`src/rtl/video_pattern_tx_pkg.sv`:
```
// video_pattern_tx_pkg: shared pattern encodings, bar colours and FSM state type
package video_pattern_tx_pkg;

    localparam logic [1:0] PAT_BARS  = 2'b00;
    localparam logic [1:0] PAT_RAMP  = 2'b01;
    localparam logic [1:0] PAT_CHECK = 2'b10;
    localparam logic [1:0] PAT_SOLID = 2'b11;

    localparam logic [23:0] BAR_WHITE   = 24'hFFFFFF;
    localparam logic [23:0] BAR_YELLOW  = 24'hFFFF00;
    localparam logic [23:0] BAR_CYAN    = 24'h00FFFF;
    localparam logic [23:0] BAR_GREEN   = 24'h00FF00;
    localparam logic [23:0] BAR_MAGENTA = 24'hFF00FF;
    localparam logic [23:0] BAR_RED     = 24'hFF0000;
    localparam logic [23:0] BAR_BLUE    = 24'h0000FF;
    localparam logic [23:0] BAR_BLACK   = 24'h000000;

    localparam logic [23:0] BAR_RGB [8] = '{BAR_WHITE, BAR_YELLOW, BAR_CYAN, BAR_GREEN,
                                            BAR_MAGENTA, BAR_RED, BAR_BLUE, BAR_BLACK};

    typedef enum logic {IDLE, RUN} state_t;

    function automatic logic [23:0] bar_colour(input logic [2:0] idx);
        return BAR_RGB[idx];
    endfunction

endpackage

```
`src/rtl/video_pattern_gen.sv`:
```
// video_pattern_gen: combinational RGB colour for a pixel position and pattern
module video_pattern_gen
    import video_pattern_tx_pkg::*;
#(
    parameter int H_ACTIVE = 64,
    parameter int HW       = 7,
    parameter int VW       = 5
) (
    input  logic [HW-1:0] h_i,
    input  logic [VW-1:0] v_i,
    input  logic [1:0]    pat_i,
    input  logic [23:0]   solid_i,
    output logic [23:0]   rgb_o
);

    localparam int BAR_W = H_ACTIVE / 8;

    // Checker square toggles every 8 px / 8 lines: bit 3 of h xor v.
    always_comb begin
        rgb_o = pat_i == PAT_BARS  ? bar_colour(3'(h_i / HW'(BAR_W))) :
                pat_i == PAT_RAMP  ? {3{8'(h_i)}} :
                pat_i == PAT_CHECK ? (1'((8'(h_i) ^ 8'(v_i)) >> 3) ? 24'hFFFFFF : 24'h000000) :
                                     solid_i;
    end

endmodule

```
`src/rtl/video_pattern_tx.sv`:
```
// video_pattern_tx: test-pattern video timing generator with half-rate pixel clock
module video_pattern_tx
    import video_pattern_tx_pkg::*;
#(
    parameter int H_ACTIVE = 64,
    parameter int H_FP     = 4,
    parameter int H_SYNC   = 8,
    parameter int H_BP     = 4,
    parameter int V_ACTIVE = 16,
    parameter int V_FP     = 2,
    parameter int V_SYNC   = 2,
    parameter int V_BP     = 2
) (
    input  logic        I_CORE_CLK,
    input  logic        I_RST,
    input  logic        I_EN,
    input  logic [1:0]  I_PATTERN_SEL,
    input  logic [23:0] I_SOLID_RGB,
    output logic [23:0] O_PIX_DATA,
    output logic        O_VSYNC,
    output logic        O_HSYNC,
    output logic        O_DE,
    output logic        O_PCLK,
    output logic [15:0] O_FRAME_CNT
);

    localparam int H_TOTAL = H_ACTIVE + H_FP + H_SYNC + H_BP;
    localparam int V_TOTAL = V_ACTIVE + V_FP + V_SYNC + V_BP;
    localparam int HW      = $clog2(H_TOTAL + 1);
    localparam int VW      = $clog2(V_TOTAL + 1);

    localparam logic [HW-1:0] H_LAST = HW'(H_TOTAL - 1);
    localparam logic [HW-1:0] H_DE   = HW'(H_ACTIVE);
    localparam logic [HW-1:0] HS_BEG = HW'(H_ACTIVE + H_FP);
    localparam logic [HW-1:0] HS_END = HW'(H_ACTIVE + H_FP + H_SYNC);
    localparam logic [VW-1:0] V_LAST = VW'(V_TOTAL - 1);
    localparam logic [VW-1:0] V_DE   = VW'(V_ACTIVE);
    localparam logic [VW-1:0] VS_BEG = VW'(V_ACTIVE + V_FP);
    localparam logic [VW-1:0] VS_END = VW'(V_ACTIVE + V_FP + V_SYNC);

    logic          ph_q;
    state_t        state_q, state_d;
    logic [HW-1:0] h_q, h_d;
    logic [VW-1:0] v_q, v_d;
    logic [1:0]    pat_q, pat_d;
    logic [23:0]   solid_q, solid_d;
    logic [15:0]   frame_q, frame_d;
    logic          de_q, de_d, hs_q, hs_d, vs_q, vs_d;
    logic [23:0]   pix_q, pix_d;
    logic [23:0]   gen_rgb;

    // Pattern and colour are taken straight from the inputs on the frame-start slot.
    wire           frame_start = (h_q == '0) && (v_q == '0);
    wire           h_last      = h_q == H_LAST;
    wire           v_last      = v_q == V_LAST;
    wire           live        = (state_q == RUN) || I_EN;
    wire [1:0]     pat_cur     = frame_start ? I_PATTERN_SEL : pat_q;
    wire [23:0]    solid_cur   = frame_start ? I_SOLID_RGB : solid_q;

    video_pattern_gen #(
        .H_ACTIVE (H_ACTIVE),
        .HW       (HW),
        .VW       (VW)
    ) u_gen (
        .h_i     (h_q),
        .v_i     (v_q),
        .pat_i   (pat_cur),
        .solid_i (solid_cur),
        .rgb_o   (gen_rgb)
    );

    // Pixel-slot update: decode current (h,v) onto outputs, then advance position and FSM.
    always_comb begin
        state_d = state_q;
        h_d     = h_q;
        v_d     = v_q;
        pat_d   = pat_q;
        solid_d = solid_q;
        frame_d = frame_q;
        de_d    = de_q;
        hs_d    = hs_q;
        vs_d    = vs_q;
        pix_d   = pix_q;
        if (ph_q) begin
            de_d  = live && (h_q < H_DE) && (v_q < V_DE);
            hs_d  = live && (h_q >= HS_BEG) && (h_q < HS_END);
            vs_d  = live && (v_q >= VS_BEG) && (v_q < VS_END);
            pix_d = de_d ? gen_rgb : 24'h0;
            if (live) begin
                state_d = RUN;
                pat_d   = pat_cur;
                solid_d = solid_cur;
                h_d     = h_last ? '0 : h_q + 1'b1;
                v_d     = !h_last ? v_q : v_last ? '0 : v_q + 1'b1;
                if (h_last && v_last) begin
                    frame_d = frame_q + 16'd1;
                    state_d = I_EN ? RUN : IDLE;
                end
            end
        end
    end

    // State registers; ph toggles every core cycle and doubles as the pixel clock.
    always_ff @(posedge I_CORE_CLK or negedge I_RST) begin
        if (!I_RST) begin
            ph_q    <= 1'b0;
            state_q <= IDLE;
            h_q     <= '0;
            v_q     <= '0;
            pat_q   <= PAT_BARS;
            solid_q <= 24'h0;
            frame_q <= 16'h0;
            de_q    <= 1'b0;
            hs_q    <= 1'b0;
            vs_q    <= 1'b0;
            pix_q   <= 24'h0;
        end else begin
            ph_q    <= ~ph_q;
            state_q <= state_d;
            h_q     <= h_d;
            v_q     <= v_d;
            pat_q   <= pat_d;
            solid_q <= solid_d;
            frame_q <= frame_d;
            de_q    <= de_d;
            hs_q    <= hs_d;
            vs_q    <= vs_d;
            pix_q   <= pix_d;
        end
    end

    assign O_PCLK      = ph_q;
    assign O_DE        = de_q;
    assign O_HSYNC     = hs_q;
    assign O_VSYNC     = vs_q;
    assign O_PIX_DATA  = pix_q;
    assign O_FRAME_CNT = frame_q;

endmodule

```
`config.mk`:
```
export PLATFORM = asap7
export DESIGN_NAME = video_pattern_tx
export DESIGN_NICKNAME = d
export VERILOG_FILES = /design/src/rtl/video_pattern_tx_pkg.sv /design/src/rtl/video_pattern_gen.sv /design/src/rtl/video_pattern_tx.sv
export SDC_FILE = /design/constraint.sdc
export NUM_CORES = 1
export LEC_CHECK = 0
export ABC_AREA = 1
export BUFFER_PORTS_ARGS = -buffer_cell BUFx3_ASAP7_75t_R
export CORE_MARGIN = 1
export CORE_UTILIZATION = 37
export CORNER = WC
export DETAILED_ROUTE_END_ITERATION = 8
export MAX_ROUTING_LAYER = M5
export SLEW_MARGIN = 15
export SYNTH_ARGS = -nofsm -noshare
export SYNTH_HDL_FRONTEND = slang
export SYNTH_SLANG_ARGS = --single-unit
```
`constraint.sdc`:
```
# times in ps, capacitances in fF
create_clock -name I_CORE_CLK -period 790 [get_ports I_CORE_CLK]
set_input_delay 39.5 -clock I_CORE_CLK [delete_from_list [all_inputs] [get_ports I_CORE_CLK]]
set_output_delay 39.5 -clock I_CORE_CLK [all_outputs]
set_load 2 [all_outputs]
```
==> reports/qor.csv, run 1 <==
metric,value,unit
antenna_left,0,
grt_pass1_wl,2390,um
cts.repair.resized,0,
fillers,1024,
critPathCaptureType,register,
area_growth,20.4,%
m4WireLength,90,um
drt-m2-wl,577,um
cp_max_fo,22,
fp.dieW,16.2,um
status,finished clean,
cts_root_buffer,BUFx4,
synth_cell_types,33,
dp_hpwl,1080,um
seqCellArea,31.5,um^2
grt_max_degree,52,
startpoint,h_q[4]$_DFFE_PN0P_,
ir_worst_vdd,0.816,mV
mostFrequentLayoutCells,"122 x INVx1, 83 x DFFASRHQNx1, 83 x TIEHIx1",
r2r_cells,9,
fin_crit_sh,81.0,%
hp-class,in -> reg,
vias_per_cell,5.95,
cts_tree,done,
p_sw,41.6,uW
post-route-cell-area,89.3,um^2
num_rows,52,
final.setup_skew,7.27,ps
yosys_warnings,1,
dieArea,261,um^2
min_from,I_SOLID_RGB[14],
crit_path_start_kind,register,
power-per-cell-area,1590,nW/um^2
clock_path_buffers,2,
max_freq,1560,MHz
rrSetupSlack,150,ps
power.share.clock,43.5,%
core,198,um^2
cts_sinks,83,
fin_setup_tns,0,ps
place_area,85.6,um^2
multi_input_area,35.2,um^2
drc,0,
timing.hold.ws,6.53,ps
diodes,0,
drtIter0Drc,135,
clk_latency,96,ps
nets,768,
min_delay_path_depth,4,
finalSetupViolCount,0,
netlist_area,74.2,um^2
rsz0062_at_grt,false,
total_leakage_power,1120,nW
place.gp.congestion,0.604,
seq_power_share,49.1,%
syn-mean-instance-area,0.132,um^2
crit_required,879,ps
slew_headroom,25.5,%
hold_violations,0,
p_int,99.2,uW
first_pass_iters,3,
finalWorstPathRequiredPeriod,640,ps
crit_arrival,729,ps
drv_slew,0,
synth_seq_cells,83,
wl_m3,710,um
layout_commonest_cell,INVx1,
wl_per_cell,1.68,um
drive_above_1_share,24.2,%
hold_buffers,25,
die_y,16.2,um
rr_startpoint,h_q[4]$_DFFE_PN0P_,
initial_core_util,37.5,%
sw_frac_of_total,29.3,%
whs_endpoint,solid_q[14]$_DFFE_PN0P_,
cts_setup_buffers,0,
overflow,0,
totalWireLength,1430,um
maxCapViolCount,0,
dr_total_vias,5044,
yosysSeqAreaShare,42.4,%
h-tree-depth,3,
path_clk_slew,41,ps
worst_pin_slew,238,ps
r2r-end,O_PIX_DATA[7]$_DFFE_PN0P_,
grt_pass1_vias,4851,
io_pins,73,
p_comb_share,7.4,%
grt_util_all_layers,9.09,%
cts_buffers,9,
io_buffers,72,
worstSetupPathType,reg -> reg,
syn-instance-count,563,
synth_stat cells:
| library cell | number | area (um^2) |
|---|---|---|
| NAND2x2 | 9 | 1.31 |
| NOR2x2 | 5 | 0.729 |
| AND2x4 | 1 | 0.146 |
| AOI22x1 | 2 | 0.292 |
| NAND3x2 | 1 | 0.292 |
| BUFx2 | 12 | 0.875 |
| XNOR2x2 | 1 | 0.160 |
| BUFx3 | 5 | 0.437 |
| AND2x2 | 9 | 0.787 |
| TIEHIx1 | 1 | 0.0437 |
| OR2x2 | 1 | 0.0875 |
| AND4x1 | 2 | 0.204 |
| AND3x1 | 10 | 0.875 |
| OA211x2 | 1 | 0.117 |
| OAI22x1 | 1 | 0.146 |
| NOR3x1 | 1 | 0.160 |
| NOR2x1 | 67 | 5.86 |
| OA21x2 | 8 | 0.816 |
| DFFASRHQNx1 | 83 | 31.5 |
| OAI21x1 | 71 | 8.28 |
| AND5x1 | 1 | 0.117 |
| NAND2x1 | 66 | 5.77 |
| AO32x1 | 1 | 0.117 |
| INVx1 | 123 | 5.38 |
| INVx2 | 2 | 0.117 |
| OR3x1 | 3 | 0.262 |
| AO21x1 | 31 | 2.71 |
| BUFx6f | 4 | 0.583 |
| AOI21x1 | 12 | 1.40 |
| XOR2x2 | 19 | 3.05 |
| NAND3x1 | 8 | 1.28 |
| AND3x4 | 1 | 0.204 |
| BUFx4f | 1 | 0.117 |
power by group through the flow:
stage                     registers, mW  logic (mW)  clock network [mW]
after floorplan                  0.0720     0.00373                   0
after CTS                        0.0697      0.0103              0.0630
final                            0.0697      0.0105              0.0618
after global routing             0.0696      0.0112              0.0659
after detailed placement         0.0720     0.00859                   0
after global placement           0.0720     0.00860                   0
registers in the layout, indices dropped and copies added, names as in the netlist:
| register | count |
|---|---|
| state_q | 1 |
| pat_q | 2 |
| O_FRAME_CNT | 16 |
| v_q | 5 |
| O_HSYNC | 1 |
| h_q | 7 |
| O_PIX_DATA | 24 |
| O_DE | 1 |
| solid_q | 24 |
| O_VSYNC | 1 |
| O_PCLK | 1 |
per-layer routing:
layer / share of wire [%] / up-vias / GRT usage (%)
M2: 40 / 2817 / 16.6
M5: 3.4 / 0 / 2.14
M1: - / 1976 / -
M3: 50 / 198 / 13.7
M4: 6.3 / 53 / 1.78
M7: 0 / - / -
M6: 0 / 0 / -
stage by stage:
stage / instances / utilization (%) / worst slack (ps) / total power [mW]
after floorplan: 645 / - / 294 / 0.0757
after global placement: 804 / 43.2 / 169 / 0.0806
final: 848 / 45.1 / 150 / 0.142
after detailed placement: 804 / 43.2 / 155 / 0.0806
after CTS: 845 / 45.0 / 147 / 0.143
after global routing: 848 / 45.1 / 122 / 0.147
worst max-delay path: stages (launching register included):
cell         delay (ps)
DFFASRHQNx1         136
NAND2x2              51
NOR2x2               30
NAND3x2              56
OAI21x1              92
NAND2x1              47
BUFx2               115
NOR2x1               54
OAI21x1              30
NAND2x1              16
how the worst max path moves through the flow:
stage / endpoint / slack [ps] / depth (start not counted)
detailed placement: O_PIX_DATA[23]$_DFFE_PN0P_ / 155 / 9
global placement: O_PIX_DATA[15]$_DFFE_PN0P_ / 169 / 9
global route: O_PIX_DATA[7]$_DFFE_PN0P_ / 122 / 9
floorplan: O_PIX_DATA[11]$_DFFE_PN0P_ / 294 / 11
finish: O_PIX_DATA[7]$_DFFE_PN0P_ / 150 / 9
CTS: O_PIX_DATA[7]$_DFFE_PN0P_ / 147 / 9
cell families (layout without fill, tap and decap cells):
kind of cell              Yosys count  after routing  share of synthesized area [%]
and+or+nand+nor                   185            185                           24.4
buffers and inverters             147            246                           10.1
AOI/OAI and AO/OA                 127            127                           18.7
DFF                                83             83                           42.4
xor gates and xnor gates           20             20                           4.32
other                               1             83                         0.0590
layout make-up:
cell class,instances,area share [%]
Tie cell,83,4.06
Sequential cell,83,35.2
Inverter,125,6.17
Timing Repair Buffer,105,9.83
Multi-Input combinational cell,332,39.4
Clock inverter,5,0.473
Clock buffer,11,1.45
Tap cell,104,3.40
Note: power is estimated with default switching activity, not from simulation.
==> run 2, diff against run 1 <==
==> constraint.sdc (replaced) <==
# times in ps, capacitances in fF
create_clock -name I_CORE_CLK -period 660 [get_ports I_CORE_CLK]
set_input_delay 33 -clock I_CORE_CLK [delete_from_list [all_inputs] [get_ports I_CORE_CLK]]
set_output_delay 33 -clock I_CORE_CLK [all_outputs]
set_load 2 [all_outputs]
==> reports/qor.csv, run 2 (synthesis gave the netlist of run 1 again) <==
metric,value,unit,change
nets,773,,+0.65%
dr_total_vias,5037,,-0.14%
final.setup_skew,6.44,ps,-0.827 ps
path_clk_slew,41,ps,about the same
h-tree-depth,3,,unchanged
dp_hpwl,1090,um,+1.2%
dieArea,261,um^2,unchanged
first_pass_iters,4,,+1
rsz0062_at_grt,false,,
dp_cells,806,,+0.25%
worst_pin_slew,241,ps,+3.16 ps
drc,0,,unchanged
place.gp.congestion,0.602,,-0.35%
clk_latency,94,ps,-2 ps
wl_per_cell,1.68,um,+0.11%
critPathCaptureType,register,,
grt_util_all_layers,9.12,%,+0.036 points
io_pins,73,,unchanged
initial_core_util,37.5,%,unchanged
maxCapViolCount,0,,unchanged
slew_headroom,24.6,%,-0.99 points
ir_worst_vdd,0.748,mV,-8.3%
grt_pass1_wl,2380,um,-0.38%
worstSetupPathType,reg -> reg,,
hp-class,in -> async,,
diodes,0,,unchanged
finalSetupViolCount,0,,unchanged
totalWireLength,1440,um,+0.70%
grt_max_degree,52,,unchanged
hold_violations,0,,unchanged
fin_ws,77.0,ps,-73.3 ps
crit_arrival,642,ps,-87 ps
crit_path_start_kind,register,,
place_ws,83.7,ps,-71.5 ps
core,198,um^2,unchanged
cts_sinks,83,,unchanged
finalWorstPathRequiredPeriod,583,ps,-56.7 ps
cts_root_buffer,BUFx4,,
instances_no_fill,853,,+0.59%
cp_max_fo,10,,-55%
area_growth,21.5,%,
overflow,0,,unchanged
grt_pass1_vias,4956,,+2.2%
vias_per_cell,5.91,,-0.72%
io_buffers,72,,unchanged
clock_path_buffers,2,,unchanged
mostFrequentLayoutCells,"122 x INVx1, 83 x DFFASRHQNx1, 83 x TIEHIx1",,
fp.dieW,16.2,um,unchanged
drtIter0Drc,126,,-6.7%
total_leakage_power,1150,nW,+2.4%
fin_crit_sh,88.3,%,+7.4 points
cts_tree,done,,
antenna_left,0,,unchanged
status,finished clean,,
cts_buffers,9,,unchanged
drive_above_1_share,24.7,%,+0.51 points
drv_slew,0,,unchanged
max_freq,1720,MHz,+9.7%
layout_commonest_cell,INVx1,,
power-per-cell-area,1870,nW/um^2,+17%
num_rows,52,,unchanged
die_y,16.2,um,unchanged
fin_setup_tns,0,ps,unchanged
crit_required,719,ps,-160 ps
## run 2: final timing paths
path | slack, ps | to | startpoint | cells past startpoint
max | 77 | O_PIX_DATA[11]$_DFFE_PN0P_ | h_q[4]$_DFFE_PN0P_ | 9
min | 9 | O_FRAME_CNT[7]$_DFFE_PN0P_ | I_RST | 4
max reg2reg | 77 | O_PIX_DATA[11]$_DFFE_PN0P_ | h_q[4]$_DFFE_PN0P_ | 9
min reg2reg | 84 | O_VSYNC$_DFFE_PN0P_ | O_VSYNC$_DFFE_PN0P_ | 1
max in group asynchronous | 566 | solid_q[20]$_DFFE_PN0P_ | I_RST | 4
min in group I_CORE_CLK | 16 | solid_q[19]$_DFFE_PN0P_ | I_SOLID_RGB[19] | 5
## run 2: per-layer routing
layer  wire (um)  up-vias  global-route usage, %  part of all wire, %
M7             0        -                      -                    0
M6             0        0                      -                    0
M5            49        0                   2.14                  3.4
M4            89       52                   1.88                  6.2
M3           711      211                   14.0                   49
M2           587     2788                   16.3                   41
M1             -     1986                      -                    -
## run 2: report_power, final
group	switching [mW]	internal [mW]	leakage [nW]
clock network	0.0411	0.0313	27.6
logic	0.00710	0.00461	915
registers	0	0.0832	209
## run 2: cell type report
| cell class | count | area (um^2) |
|---|---|---|
| clock buffers | 13 | 1.41 |
| clock inverters | 3 | 0.262 |
| fillers | 1010 | 108 |
| inverters | 125 | 5.51 |
| multi-input cells | 332 | 35.2 |
| flip-flops and latches | 83 | 31.5 |
| well taps | 104 | 3.03 |
| tie cells | 83 | 3.63 |
| repair buffers | 110 | 9.68 |
## run 2: per-stage QoR
stage	power [mW]	utilization, %	instance area [um^2]	hold WS (ps)
detailed placement	0.0963	43.3	85.7	77.0
CTS	0.170	45.3	89.6	12.9
floorplan	0.0904	-	77.8	4.75
global route	0.174	45.6	90.2	7.92
global placement	0.0962	43.3	85.7	74.0
finish	0.168	45.6	90.2	8.53
## run 2: critical path: stages (launching register included)
cell and delay [ps]:
DFFASRHQNx1 135, NAND2x2 50, NOR2x2 30, NAND3x2 58, OAI21x1 66, NOR2x1 62, NAND2x1 34, NAND2x2 53
NOR2x1 34, OAI21x1 22
## run 2: repair_timing
item / CTS / global route
hold buffers: 29 / 0
hold endpoints to repair: 70 / 0
setup buffers: 0 / 0
==> run 3, diff against run 2 <==
--- a/config.mk
+++ b/config.mk
@@ -15,4 +15,6 @@
 export SLEW_MARGIN = 15
 export SYNTH_ARGS = -nofsm -noshare
 export SYNTH_HDL_FRONTEND = slang
+export SYNTH_HIERARCHICAL = 1
+export SYNTH_MINIMUM_KEEP_SIZE = 0
 export SYNTH_SLANG_ARGS = --single-unit
==> reports/qor.csv, run 3 <==
metric,value,unit,change
crit_path_start_kind,register,,
layout_commonest_cell,INVx1,,
dieArea,276,um^2,+5.8%
io_buffers,72,,unchanged
path_cells,NAND2x2 -> NOR2x1 -> NAND2x2 -> OR2x2 -> OAI21x1 -> INVx2 -> INVx1 -> NAND2x2 -> NOR2x2 -> OR3x1 -> AO22x2,,
power,155,uW,-7.7%
syn-mean-instance-area,0.140,um^2,+6.2%
total_leakage_power,1230,nW,+6.6%
finalSetupViolCount,0,,unchanged
worst_pin_slew,237,ps,-4.04 ps
path_clk_slew,40,ps,about the same
cp_common_cell,NAND2x2,,
yosys_warnings,33,,+32
slowest_delay,132,ps,-3 ps
netlist_area,79.1,um^2,+6.6%
ir_worst_vdd,0.862,mV,+15%
instances_no_fill,881,,+3.3%
power.share.clock,47.0,%,+4.0 points
maxCapViolCount,0,,unchanged
r2r_cells,11,,+2
num_rows,53,,+1.9%
place.gp.congestion,0.562,,-6.6%
antenna_left,0,,unchanged
dp_hpwl,1190,um,+9.3%
fp.dieW,16.6,um,+2.9%
final.setup_skew,6.55,ps,+0.107 ps
cts_tree,done,,
p_sw,49.2,uW,+2.2%
diodes,0,,unchanged
overflow,0,,unchanged
grt_max_degree,57,,+9.6%
drive_above_1_share,33.7,%,+9.0 points
power-per-cell-area,1620,nW/um^2,-13%
fillers,1105,,+9.4%
first_pass_iters,3,,-1
syn-instance-count,565,,+0.36%
crit_arrival,699,ps,+57 ps
clk_latency,95,ps,about the same
cp_slowest_cell,DFFASRHQNx1,,
hold_violations,0,,unchanged
status,finished clean,,
seq_power_share,43.9,%,-5.6 points
fin_crit_sh,92.6,%,+4.2 points
dp_cells,808,,+0.25%
slew_headroom,25.8,%,+1.3 points
cp_max_fo,8,,-2
vias_per_cell,6.19,,+4.9%
io_pins,73,,unchanged
area_growth,21.1,%,
crit_required,748,ps,+29 ps
core,209,um^2,+5.4%
cts_root_buffer,BUFx4,,
grt_pass1_wl,2630,um,+11%
nets,799,,+3.4%
fin_setup_tns,0,ps,unchanged
rrSetupSlack,49,ps,-28 ps
initial_core_util,37.9,%,+0.42 points
r2r-end,O_PIX_DATA[7]$_DFFE_PN0P_,,
fin_ws,49.1,ps,-27.9 ps
cts_setup_buffers,0,,unchanged
worstSetupPathType,reg -> reg,,
finalWorstPathRequiredPeriod,611,ps,+27.9 ps
drv_slew,0,,unchanged
drtIter0Drc,56,,-56%
cts_sinks,83,,unchanged
dr_total_vias,5455,,+8.3%
mostFrequentLayoutCells,"96 x INVx1, 85 x OAI21x1, 83 x DFFASRHQNx1, 83 x TIEHIx1, 72 x BUFx3",,
h-tree-depth,3,,unchanged
place_ws,-4.21,ps,-87.9 ps
drc,0,,unchanged
critPathCaptureType,register,,
hp-class,in -> async,,
p_int,105,uW,-12%
sw_frac_of_total,31.7,%,+3.1 points
timing.hold.ws,14.1,ps,+5.54 ps
wl_per_cell,1.82,um,+8.0%
rr_startpoint,v_q[0]$_DFFE_PN0P_,,
clock_path_buffers,2,,unchanged
cts_buffers,9,,unchanged
rsz0062_at_grt,false,,
totalWireLength,1600,um,+12%
max_freq,1640,MHz,-4.6%
die_y,16.6,um,+2.9%
p_comb_share,9.1,%,+1.6 points
grt_pass1_vias,5267,,+6.3%
grt_util_all_layers,9.49,%,+0.37 points
[run 3: per-layer routing]
layer	wire [um]	vias to the layer above	part of all wire (%)	GRT usage (%)
M1	-	2116	-	-
M2	703	3058	44	18.0
M3	758	239	47	13.9
M4	100	42	6.2	1.87
M5	40	0	2.5	1.94
M6	0	0	0	-
M7	0	-	0	-
[run 3: final cells by class]
| type | count | area (um^2) | share of cell area [%] |
|---|---|---|---|
| Clock buffer | 11 | 1.30 | 1.35 |
| Sequential cell | 83 | 31.5 | 32.8 |
| Tap cell | 106 | 3.09 | 3.23 |
| Timing Repair Buffer | 139 | 11.2 | 11.7 |
| Inverter | 103 | 4.69 | 4.90 |
| Multi-Input combinational cell | 351 | 40.0 | 41.7 |
| Clock inverter | 5 | 0.423 | 0.441 |
| Tie cell | 83 | 3.63 | 3.79 |
[run 3: metrics by stage]
step           area [um^2]  utilization, %
2_1_floorplan         82.7               -
3_3_place_gp          89.9            43.1
3_5_place_dp          89.9            43.1
4_1_cts               95.8            45.9
5_1_grt               95.8            45.9
6_report              95.8            45.9
[run 3: worst max-delay path: cells and delay by family, from the launching register on]
| family | cells | cell delay (ps) |
|---|---|---|
| compound gates | 2 | 68 |
| buf+inv | 2 | 86 |
| flops | 1 | 132 |
| simple gates | 7 | 316 |
[run 3: power groups by stage]
stage / combinational [mW] / clock, mW / sequential, mW
2_1_floorplan: 0.00351 / 0 / 0.0705
3_3_place_gp: 0.00973 / 0 / 0.0705
3_5_place_dp: 0.00970 / 0 / 0.0705
4_1_cts: 0.0141 / 0.0747 / 0.0682
5_1_grt: 0.0152 / 0.0784 / 0.0681
6_report: 0.0142 / 0.0731 / 0.0682
[run 3: repair_timing]
action                                  4_1_cts  5_1_grt
endpoints found under the setup margin       12       19
hold buffers                                 57        0
gates resized for setup                       1        2
hold endpoints to repair                     85        0
pin swaps                                     0        0
[run 3: worst max-delay path by stage]
stage / startpoint / endpoint / slack [ps] / cells after the start
4_1_cts: v_q[0]$_DFFE_PN0P_ / O_PIX_DATA[7]$_DFFE_PN0P_ / 0.2 / 11
5_1_grt: v_q[0]$_DFFE_PN0P_ / O_PIX_DATA[7]$_DFFE_PN0P_ / 20 / 11
3_3_place_gp: v_q[0]$_DFFE_PN0P_ / O_PIX_DATA[2]$_DFFE_PN0P_ / 11 / 11
2_1_floorplan: v_q[0]$_DFFE_PN0P_ / O_PIX_DATA[3]$_DFFE_PN0P_ / 65 / 14
6_report: v_q[0]$_DFFE_PN0P_ / O_PIX_DATA[7]$_DFFE_PN0P_ / 49 / 11
3_5_place_dp: v_q[0]$_DFFE_PN0P_ / O_PIX_DATA[10]$_DFFE_PN0P_ / -4 / 11
